`config.mk`:
```
export PLATFORM = ihp-sg13g2
export DESIGN_NAME = display_update_controller
export DESIGN_NICKNAME = d
export VERILOG_FILES = /design/src/rtl/display_update_controller.sv
export SDC_FILE = /design/constraint.sdc
export NUM_CORES = 1
export LEC_CHECK = 0
export BUFFER_PORTS_ARGS = -buffer_cell sg13g2_buf_2
export CAP_MARGIN = 20
export CORE_UTILIZATION = 41
export CTS_CLUSTER_SIZE = 5
export DETAILED_ROUTE_END_ITERATION = 12
export RECOVER_POWER = 50
export SLEW_MARGIN = 20
export SYNTH_ARGS = -nofsm -noshare
export SYNTH_HDL_FRONTEND = slang
export SYNTH_SLANG_ARGS = --single-unit
```
`constraint.sdc`:
```
create_clock -name clk -period 3.76 [get_ports clk]
set_input_delay 0.752 -clock clk [delete_from_list [all_inputs] [get_ports clk]]
set_output_delay 0.752 -clock clk [all_outputs]
set_load 0.02 [all_outputs]
```
`src/rtl/display_update_controller.sv`:
```
// Arbitrates result/operand values and converts the granted one to sign + 3-digit BCD via sequential double-dabble.
// Display registers update W+1 cycles after acceptance; no input is accepted while a conversion is running.
module display_update_controller #(
  parameter int W = 11
) (
  input  logic         clk,
  input  logic         reset,
  input  logic         res_valid,
  input  logic [W-1:0] res_data,
  output logic         res_ready,
  input  logic         opd_valid,
  input  logic [W-1:0] opd_data,
  output logic         opd_ready,
  output logic [11:0]  BCD_code,
  output logic         sign,
  output logic         overflow,
  output logic         src_sel,
  output logic         busy,
  output logic         update_done
);

  typedef enum logic [1:0] {IDLE, SHIFT, DONE} state_t;

  state_t       state_q;
  logic [W-1:0] mag_q;
  logic [15:0]  scr_q;
  logic [3:0]   cnt_q;
  logic         psign_q, psrc_q;
  logic [11:0]  bcd_q;
  logic         sign_q, ovf_q, src_q, upd_q;

  logic         take_res, take_opd;
  logic [W-1:0] in_dat, mag_d;
  logic [15:0]  adj_d;

  always_comb begin
    res_ready = (state_q == IDLE) && !reset;
    opd_ready = res_ready && !res_valid;
    take_res  = res_valid && res_ready;
    take_opd  = opd_valid && opd_ready;
    in_dat    = take_res ? res_data : opd_data;
    // W-bit negate maps -2^(W-1) onto the unsigned value 2^(W-1)
    mag_d     = in_dat[W-1] ? (~in_dat + W'(1)) : in_dat;
    adj_d     = scr_q;
    for (int i = 0; i < 4; i++) begin
      if (scr_q[4*i +: 4] >= 4'd5) adj_d[4*i +: 4] = scr_q[4*i +: 4] + 4'd3;
    end
  end

  always_ff @(posedge clk or posedge reset) begin
    if (reset) begin
      state_q  <= IDLE;
      mag_q    <= '0;
      scr_q    <= '0;
      cnt_q    <= '0;
      psign_q  <= 1'b0;
      psrc_q   <= 1'b0;
      bcd_q    <= 12'h000;
      sign_q   <= 1'b0;
      ovf_q    <= 1'b0;
      src_q    <= 1'b0;
      upd_q    <= 1'b0;
    end else begin
      upd_q <= 1'b0;
      case (state_q)
        IDLE: begin
          if (take_res || take_opd) begin
            psrc_q  <= take_res;
            psign_q <= in_dat[W-1];
            mag_q   <= mag_d;
            scr_q   <= '0;
            cnt_q   <= '0;
            state_q <= SHIFT;
          end
        end
        SHIFT: begin
          scr_q <= {adj_d[14:0], mag_q[W-1]};
          mag_q <= {mag_q[W-2:0], 1'b0};
          cnt_q <= cnt_q + 4'd1;
          if (cnt_q == 4'(W-1)) state_q <= DONE;
        end
        DONE: begin
          // A non-zero thousands digit saturates the 3-digit display
          if (scr_q[15:12] != 4'd0) begin
            bcd_q <= 12'h999;
            ovf_q <= 1'b1;
          end else begin
            bcd_q <= scr_q[11:0];
            ovf_q <= 1'b0;
          end
          sign_q  <= psign_q;
          src_q   <= psrc_q;
          upd_q   <= 1'b1;
          state_q <= IDLE;
        end
        default: state_q <= IDLE;
      endcase
    end
  end

  assign BCD_code    = bcd_q;
  assign sign        = sign_q;
  assign overflow    = ovf_q;
  assign src_sel     = src_q;
  assign busy        = (state_q != IDLE);
  assign update_done = upd_q;

endmodule

```
==> Word level (Yosys, flattened, before mapping) <==
Cells that the tools add are included.
{ "classes": {"magnitude_cmp": 4, "bitwise": 1, "n_addsub": 6, "muxes": 18, "n_reduce_logical": 14, "eq_ne": 5} }
{ "ops": {"columns": ["operator", "count"], "rows": [
  ["$mux 11", 3],
  ["$pmux 16 s2", 1],
  ["$pmux 11 s2", 1],
  ["$ge 4x3->1 const B", 4],
  ["$mux 16", 1],
  ["$mux 4", 4],
  ["$add 4x2->4 const B", 3],
  ["$mux 12", 1],
  ["$add 11x1->11 const B", 1],
  ["$not 11->11", 1],
  ["$pmux 4 s2", 1],
  ["$reduce_and 2->1", 3],
  ["$add 4x1->4 const B", 1],
  ["$eq 4x4->1 const B", 1],
  ["$logic_and 1x1->1", 4],
  ["$mux 2", 2],
  ["$pmux 2 s2", 1],
  ["$reduce_bool 2->1", 2],
  ["$reduce_bool 4->1", 1],
  ["$add 3x2->3 const B", 1],
  ["$mux 3", 1],
  ["$eq 2x1->1 const B", 1],
  ["$eq 2x2->1 const B", 1],
  ["$logic_not 1->1", 2],
  ["5 further kinds", 6]
]} }
{ "word_totals": {"inputBits": 26, "output_inout_bits": 19, "ff_bits": 51} }

==> Logic depth before layout (Yosys ltp) <==
Gate-level depths: netlist of the first run.
{ "depth": {"ltp_word": 9, "mapped_depth": 8, "ltp_nobuf": 6} }

==> Worst setup path after synthesis of the first run <==
Ideal clock, no wire load.
{ "synth_path": {"path_kind": "input to output", "start": "input port reset", "end": "output port opd_ready", "setup_slack_ps": 1748, "t_required_ps": 3008, "arrival_ps": 1260, "cell_stages": 2, "path_cell_list": "nor3_2 -> nor2b_1"} }
{ "synth_between": {"elab_chain_cells": 3} }
{ "synth_lines": {"columns": ["element", "line_no", "text"], "rows": [
  ["start, declared", "7", "input logic reset,"],
  ["$logic_not 1->1 (no source line)", null, null],
  ["$logic_and 1x1->1", "37", "res_ready = (state_q == IDLE) && !reset;"],
  ["$logic_and 1x1->1", "38", "opd_ready = res_ready && !res_valid;"],
  ["end, declared", "13", "output logic opd_ready,"]
]} }
Every way passes these cells.

==> Final worst setup path of the first run <==
Same ends and word-level chain as after synthesis.

==> impl_metrics.toml, run 1 <==
[clock_network]
cts_resized = 0
cts_hold_buf = 0
cts_tree = "done"
root_buffer = "buf_4"
cts.clk_slew.worst_paths_ps = 50
cts_sinks = 51
cts_made_buffers = 9
post-cts-setup-buffers = 0
insertion_delay_ps = 230
htreeDepth = 3
cts_buffer_depth = 2

[timing]
setup_violations = 0
final_hold_viol_count = 0
worst_pin_slew_ps = 377
worst_hold_slack_ps = 291
drv_fanout = 0
relSlewSlack_pct = 85.0
slew_violations = 0
finalSetupTns_ps = 0
final.period_utilization_pct = 57.0
fin_skew_ps = 2.19
period_minus_slack_ps = 2140
rsz0062_at_grt = "no"
max_freq_ghz = 0.467

[final_layout]
final_cell_mix = "51 x dfrbpq_1, 40 x inv_1, 39 x buf_1, 32 x a22oi_1, 32 x o21ai_1"
final_common_cell = "dfrbpq_1"
multi_input_area_sq_um = 2040
regArea_sq_um = 2500
layout.nets = 386
drive_above_1_share_pct = 11.0
nFillCells = 705
num_antenna_cells = 0
area_delta_synth_final_pct = 11.0

[floorplanning]
die_w_um = 144
tap_cells = 0
io_pins = 45
rows = 28
initial_core_util_pct = 42.5
die_h_um = 144
core_sq_um = 11500
design.die.area_sq_um = 20800

[global_route]
grt_pass1_vias = 2333
grt_pass1_wl_mm = 13.7
grt_overflow = 0
antenna_found_initial = 0
grt_usage_pct = 5.61
grt_max_degree = 9

[critical_path]
cp.required_ps = 3010
cp-end-kind = "output pin"
cp.arrival_ps = 1390
path_max_fanout = 8
critical_path_class = "in2out"
startpoint_type = "input port"

[power_and_ir_drop]
switchingPower_uw = 520
p_per_area_nw_per_um2 = 342
seqPwrFrac_pct = 61.7
swShare_pct = 28.1
power.leakage_uw = 0.399
ir_drop_mv = 2.66
power.share.combinational_pct = 27.1
p_int_uw = 1330
p_clk_share_pct = 11.3

[yosys]
ys_types = 33
ys_seq_area_share_pct = 51.2
netlist_top_cells_area = "dfrbpq_1 51%, a22oi_1 7.1%, o21ai_1 5.9%, inv_1 3.9%, mux2_1 3.7%"
post-synth-top-area-fraction_pct = 51.2
synth_seq_cells = 51
syn_nets = 321
yosys_warnings = 1
syn_inst = 295
synth_top_area_cell = "dfrbpq_1"
netlist_area_sq_um = 4880
synth_area_per_cell_sq_um = 16.5

[placed_design]
gp_congestion = 0.539
portBuffers = 44
place_hpwl_mm = 6.54

[routing]
route.detailed.wl_per_inst_um = 23.0
drt_first_pass_iters = 4
routed_wl_mm = 8.34
drtIter0Drc = 89
via_per_inst = 6.20
vias = 2252
remaining_drc_errors = 0
ant_nets = 0

[status]
status = "finished clean"

[job]
cap_violations = 0

[hold_path]
hp-class = "reg2reg"
==> cells by family (layout without fill, tap and decap cells) <==
logic type                after synthesis  count (layout)  share of synthesized area (%)
and+or+nand+nor                        89              89                           16.4
muxes                                  11              11                           4.13
AOI/OAI and AO/OA                      81              81                           16.7
DFF                                    51              51                           51.2
buffers and inverters                  47             115                           6.84
xor gates and xnor gates               16              16                           4.76
==> synthesized netlist by cell type (all sizes together) <==
library cell and count:
dfrbpq 51, inv 35, a22oi 32, o21ai 32, nand2 24, nor2 16
a21oi 13, buf 12, mux2 11, nand3 9, nor3 8, xnor2 8
xor2 8, nor4 6, or2 6, nand2b 4, a21o 3, nand3b 3
nor2b 3, or4 3, and2 2, and3 2, nand4 2, a221oi 1
or3 1
==> layout make-up <==
type,instances,area share (%)
clock buffer,9,2.41
clock inverter,5,0.503
inverter,35,3.52
multi-input combinational,197,37.7
sequential,51,46.1
timing repair buffer,66,9.75
==> power by group through the flow <==
stage	Combinational [uW]	Clock [uW]	Sequential [uW]
6_report	501	209	1140
5_1_grt	566	233	1160
4_1_cts	517	214	1140
3_5_place_dp	514	0	1150
3_3_place_gp	504	0	1150
2_1_floorplan	359	0	1150
==> state kept, by name, indices dropped and copies added, names as in the netlist <==
name	count
overflow	1
BCD_code	12
mag_q	11
psrc_q	1
cnt_q	4
sign	1
update_done	1
psign_q	1
scr_q	16
src_sel	1
state_q	2
==> metal layers <==
metal	global-route usage, %	wire length [um]
Metal2	13.6	4180
Metal3	9.35	4080
Metal4	0	73
Metal5	0	0
==> per-stage QoR <==
step / total power, uW / utilization, % / setup WS (ps) / area (sq um) / cells
finish: 1850 / 47.2 / 1620 / 5420 / 363
floorplan: 1510 / - / 1750 / 4880 / 295
CTS: 1870 / 47.5 / 1690 / 5450 / 363
global route: 1960 / 47.2 / 1530 / 5420 / 363
detailed placement: 1670 / 46.1 / 1620 / 5300 / 349
global placement: 1650 / 46.1 / 1670 / 5300 / 349
==> worst max-delay path, stage by stage <==
cell,delay (ps)
buf_1,70
nor3_1,140
buf_1,190
nor2b_1,130
buf_2,100
==> final timing paths <==
kind	slack, ps	cells after the start	from	to
max in group asynchronous	2050	6	reset	src_sel$_DFFE_PP0P_
worst max register to register	2110	8	state_q[0]$_DFFE_PP0P_	mag_q[9]$_DFFE_PP0P_
worst min register to register	290	2	overflow$_DFFE_PP0P_	overflow$_DFFE_PP0P_
min in group asynchronous	820	2	reset	cnt_q[3]$_DFFE_PP0P_
worst min-delay path	290	2	overflow$_DFFE_PP0P_	overflow$_DFFE_PP0P_
worst max-delay path	1620	5	reset	opd_ready
Power figures use the tool's default switching activity.
==> run 2: changes to the inputs <==
Clock period 3.76 ns to 1.85 ns, I/O delays scaled along.
==> impl_metrics.toml, run 2 (same netlist as run 1, synthesis figures left out) <==
[timing]
final_hold_viol_count = 0
finalSetupTns_ps = 0
period_minus_slack_ps = 1420
worst_hold_slack_ps = 293
fin_skew_ps = 5.35
relSlewSlack_pct = 87.9
rsz0062_at_grt = "no"
max_freq_ghz = 0.706
worst_pin_slew_ps = 303
setup_violations = 0
drv_fanout = 0
slew_violations = 0
final.period_utilization_pct = 76.5

[status]
status = "finished clean"

[routing]
drt-metal2-wl_mm = 4.21
via_per_inst = 6.28
route.detailed.wl_per_inst_um = 23.0
vias = 2306
metal3_length_mm = 4.01
dr_wl_metal4_um = 221
routed_wl_mm = 8.44
drtIter0Drc = 112
remaining_drc_errors = 0
ant_nets = 0
drt_first_pass_iters = 4

[clock_network]
cts_tree = "done"
cts_buffer_depth = 2
cts_resized = 0
post-cts-setup-buffers = 0
cts_sinks = 51
cts.clk_slew.worst_paths_ps = 50
cts_made_buffers = 9
htreeDepth = 3
cts_hold_buf = 0
root_buffer = "buf_4"
insertion_delay_ps = 230

[floorplanning]
tap_cells = 0
initial_core_util_pct = 42.5
rows = 28
io_pins = 45
design.die.area_sq_um = 20800
core_sq_um = 11500
die_h_um = 144
die_w_um = 144

[critical_path]
path_max_fanout = 8
cp-end-kind = "output pin"
cp.required_ps = 1480
r2r_slack_ps = 510
r2r_cells = 6
critical_path_class = "reg2out"
cp.arrival_ps = 1050
reg2reg_to = "mag_q[5]$_DFFE_PP0P_"
crit_start = "state_q[0]$_DFFE_PP0P_"
worstSetupEndpoint = "opd_ready"
r2r_start = "state_q[0]$_DFFE_PP0P_"
startpoint_type = "flip-flop"

[global_route]
grt_max_degree = 9
antenna_found_initial = 0
grt_pass1_vias = 2367
grt_pass1_wl_mm = 14.0
grt_usage_pct = 5.70
grt_overflow = 0

[power_and_ir_drop]
ir_drop_mv = 8.23
p_per_area_nw_per_um2 = 692
power.leakage_uw = 0.395

[final_layout]
num_antenna_cells = 0
layout.nets = 390
largest_reg_flops = 16
nFillCells = 703
final_cell_mix = "51 x dfrbpq_1, 41 x buf_1, 40 x inv_1, 32 x a22oi_1, 32 x o21ai_1"
drive_above_1_share_pct = 11.4
fin_cells = 367
final_common_cell = "dfrbpq_1"
area_delta_synth_final_pct = 11.6
regMostFlops = "scr_q"

[placed_design]
portBuffers = 44
place_hpwl_mm = 6.72
gp_congestion = 0.538
dpl.cell_count = 353

[hold_path]
hp-class = "reg2reg"

[job]
cap_violations = 0
[run 2: changes by cell type in the layout (fill, tap and decap cells not counted), sizes merged]
| cell | before | now |
|---|---|---|
| buf | 75 | 79 |
[run 2: power by group]
part           total, uW  internal [uW]  switching [uW]
logic               1040            436             607
registers           2310           2090             223
clock network        412            187             225
total               3770           2710            1050
[run 2: stage by stage]
stage	utilization (%)	total power, uW	worst slack, ps	area (sq um)
floorplan	-	3070	380	4880
global placement	46.4	3370	370	5330
detailed placement	46.4	3410	371	5330
CTS	47.8	3820	446	5490
global route	47.5	4010	285	5450
finish	47.5	3770	434	5450
[run 2: per-layer routing]
layer	part of all wire, %	GRT usage [%]	vias up
Metal5	0	0	-
Metal4	2.6	0	0
Metal3	47	9.27	45
Metal2	50	14.1	1052
Metal1	-	-	1209
[run 2: worst min-delay path by stage]
| stage | start | end | slack (ps) | cells after the start |
|---|---|---|---|---|
| after floorplan | psign_q$_DFFE_PP0P_ | psign_q$_DFFE_PP0P_ | 260 | 2 |
| after global placement | psign_q$_DFFE_PP0P_ | psign_q$_DFFE_PP0P_ | 270 | 2 |
| after detailed placement | psign_q$_DFFE_PP0P_ | psign_q$_DFFE_PP0P_ | 280 | 2 |
| after CTS | psign_q$_DFFE_PP0P_ | psign_q$_DFFE_PP0P_ | 300 | 2 |
| after global routing | psign_q$_DFFE_PP0P_ | psign_q$_DFFE_PP0P_ | 310 | 2 |
| final | overflow$_DFFE_PP0P_ | overflow$_DFFE_PP0P_ | 290 | 2 |
[run 2: critical path, stage by stage, from the launching register on]
cell and delay [ps]:
dfrbpq_1 230, nor3_1 160, buf_1 190, nor2b_1 130, buf_2 110
[run 2: area by class of cell]
class	count	area [sq um]	area share, %
Multi-Input combinational cell	197	2040	37.5
Sequential cell	51	2500	45.9
Clock buffer	9	131	2.40
Clock inverter	5	27.2	0.500
Inverter	35	191	3.50
Timing Repair Buffer	70	561	10.3
==> run 3: changes to the inputs <==
Clock period 1.85 ns to 1.28 ns, I/O delays scaled along.
==> impl_metrics.toml, run 3 (same netlist as run 1, synthesis figures left out) <==
[critical_path]
startpoint_type = "flip-flop"
r2r_start = "state_q[1]$_DFFE_PP0P_"
path_max_fanout = 8
r2r_slack_ps = 120
cp.arrival_ps = 920
reg2reg_to = "mag_q[3]$_DFFE_PP0P_"
cp-end-kind = "output pin"
critical_path_class = "reg2out"
cp.required_ps = 1020
r2r_cells = 7

[timing]
final.period_utilization_pct = 92.0
relSlewSlack_pct = 91.3
setup_violations = 0
max_freq_ghz = 0.850
drv_fanout = 0
finalSetupTns_ps = 0
worst_hold_slack_ps = 288
rsz0062_at_grt = "no"
slew_violations = 0
final_hold_viol_count = 0
worst_pin_slew_ps = 219
period_minus_slack_ps = 1180
fin_skew_ps = 3.61

[global_route]
antenna_found_initial = 0
grt_pass1_vias = 2340
grt_usage_pct = 5.84
grt_overflow = 0
grt_max_degree = 9
grt_pass1_wl_mm = 14.2

[floorplanning]
die_w_um = 144
die_h_um = 144
rows = 28
initial_core_util_pct = 42.5
io_pins = 45
design.die.area_sq_um = 20800
tap_cells = 0
core_sq_um = 11500

[hold_path]
hp-start = "overflow$_DFFE_PP0P_"
hold_path_end = "overflow$_DFFE_PP0P_"
hp-class = "reg2reg"
min_path_cells = 2

[final_layout]
regMostFlops = "scr_q"
layout.nets = 409
final_common_cell = "dfrbpq_1"
nFillCells = 689
regArea_sq_um = 2500
area_delta_synth_final_pct = 16.1
multi_input_area_sq_um = 2050
largest_reg_flops = 16
num_antenna_cells = 0
final_cell_mix = "51 x dfrbpq_1, 42 x buf_2, 42 x buf_1, 40 x inv_1"
drive_above_1_share_pct = 16.1

[routing]
route.detailed.wl_per_inst_um = 23.0
routed_wl_mm = 8.87
via_per_inst = 6.07
metal3_length_mm = 3.99
drt-metal2-wl_mm = 4.67
ant_nets = 0
dr_wl_metal4_um = 203
vias = 2342
drt_first_pass_iters = 4
top_layer = "Metal5"
remaining_drc_errors = 0
drtIter0Drc = 149

[clock_network]
insertion_delay_ps = 230
htreeDepth = 3
cts_buffer_depth = 2
cts_made_buffers = 9
cts_hold_buf = 0
cts_tree = "done"
root_buffer = "buf_4"
cts_sinks = 51
cts.clk_slew.worst_paths_ps = 50

[power_and_ir_drop]
power.leakage_uw = 0.387
ir_drop_mv = 7.99
p_total_uw = 5580
p_per_area_nw_per_um2 = 984

[job]
cap_violations = 0

[placed_design]
gp_congestion = 0.545
portBuffers = 44
place_hpwl_mm = 6.99

[status]
status = "finished clean"
==> run 3: critical path: stages, from the launching register on <==
cell	delay (ps)
dfrbpq_1	220
nor3_2	110
buf_4	140
nor2b_1	100
buf_2	110
==> run 3: cell type report <==
cell class                 count  share of cell area [%]
clock inverter                 5                   0.480
sequential                    51                    44.1
multi-input combinational    197                    36.2
clock buffer                   9                    2.31
inverter                      35                    3.36
timing repair buffer          89                    13.5
==> run 3: worst max path at each step <==
stage,startpoint,end
detailed placement,reset,mag_q[3]$_DFFE_PP0P_
finish,state_q[1]$_DFFE_PP0P_,opd_ready
CTS,state_q[1]$_DFFE_PP0P_,mag_q[3]$_DFFE_PP0P_
floorplan,reset,mag_q[9]$_DFFE_PP0P_
global route,state_q[1]$_DFFE_PP0P_,opd_ready
global placement,reset,mag_q[6]$_DFFE_PP0P_
==> run 3: stage by stage <==
step | utilization [%] | instances | instance area (sq um) | worst slack [ps]
after CTS | 49.4 | 385 | 5670 | 21.6
after global routing | 49.3 | 386 | 5660 | 13.5
after global placement | 48.0 | 371 | 5510 | -9.51
after detailed placement | 48.0 | 371 | 5510 | -36.0
final | 49.3 | 386 | 5660 | 103
after floorplan | - | 295 | 4880 | -45.3
==> run 3: timing repair <==
action                                  in CTS  in global routing
setup buffers                                0                  1
endpoints found under the setup margin       0                  9
resized for setup                            0                  3
==> run 3: power breakdown <==
part | total, uW | internal (uW) | switching [uW]
registers | 3340 | 3020 | 321
logic | 1630 | 737 | 893
clock network | 602 | 271 | 331
total | 5580 | 4030 | 1540
==> run 3: per-layer routing <==
metal	GRT usage, %	vias to the layer above
Metal4	0	2
Metal5	0	-
Metal3	9.14	53
Metal2	14.9	1039
Metal1	-	1248
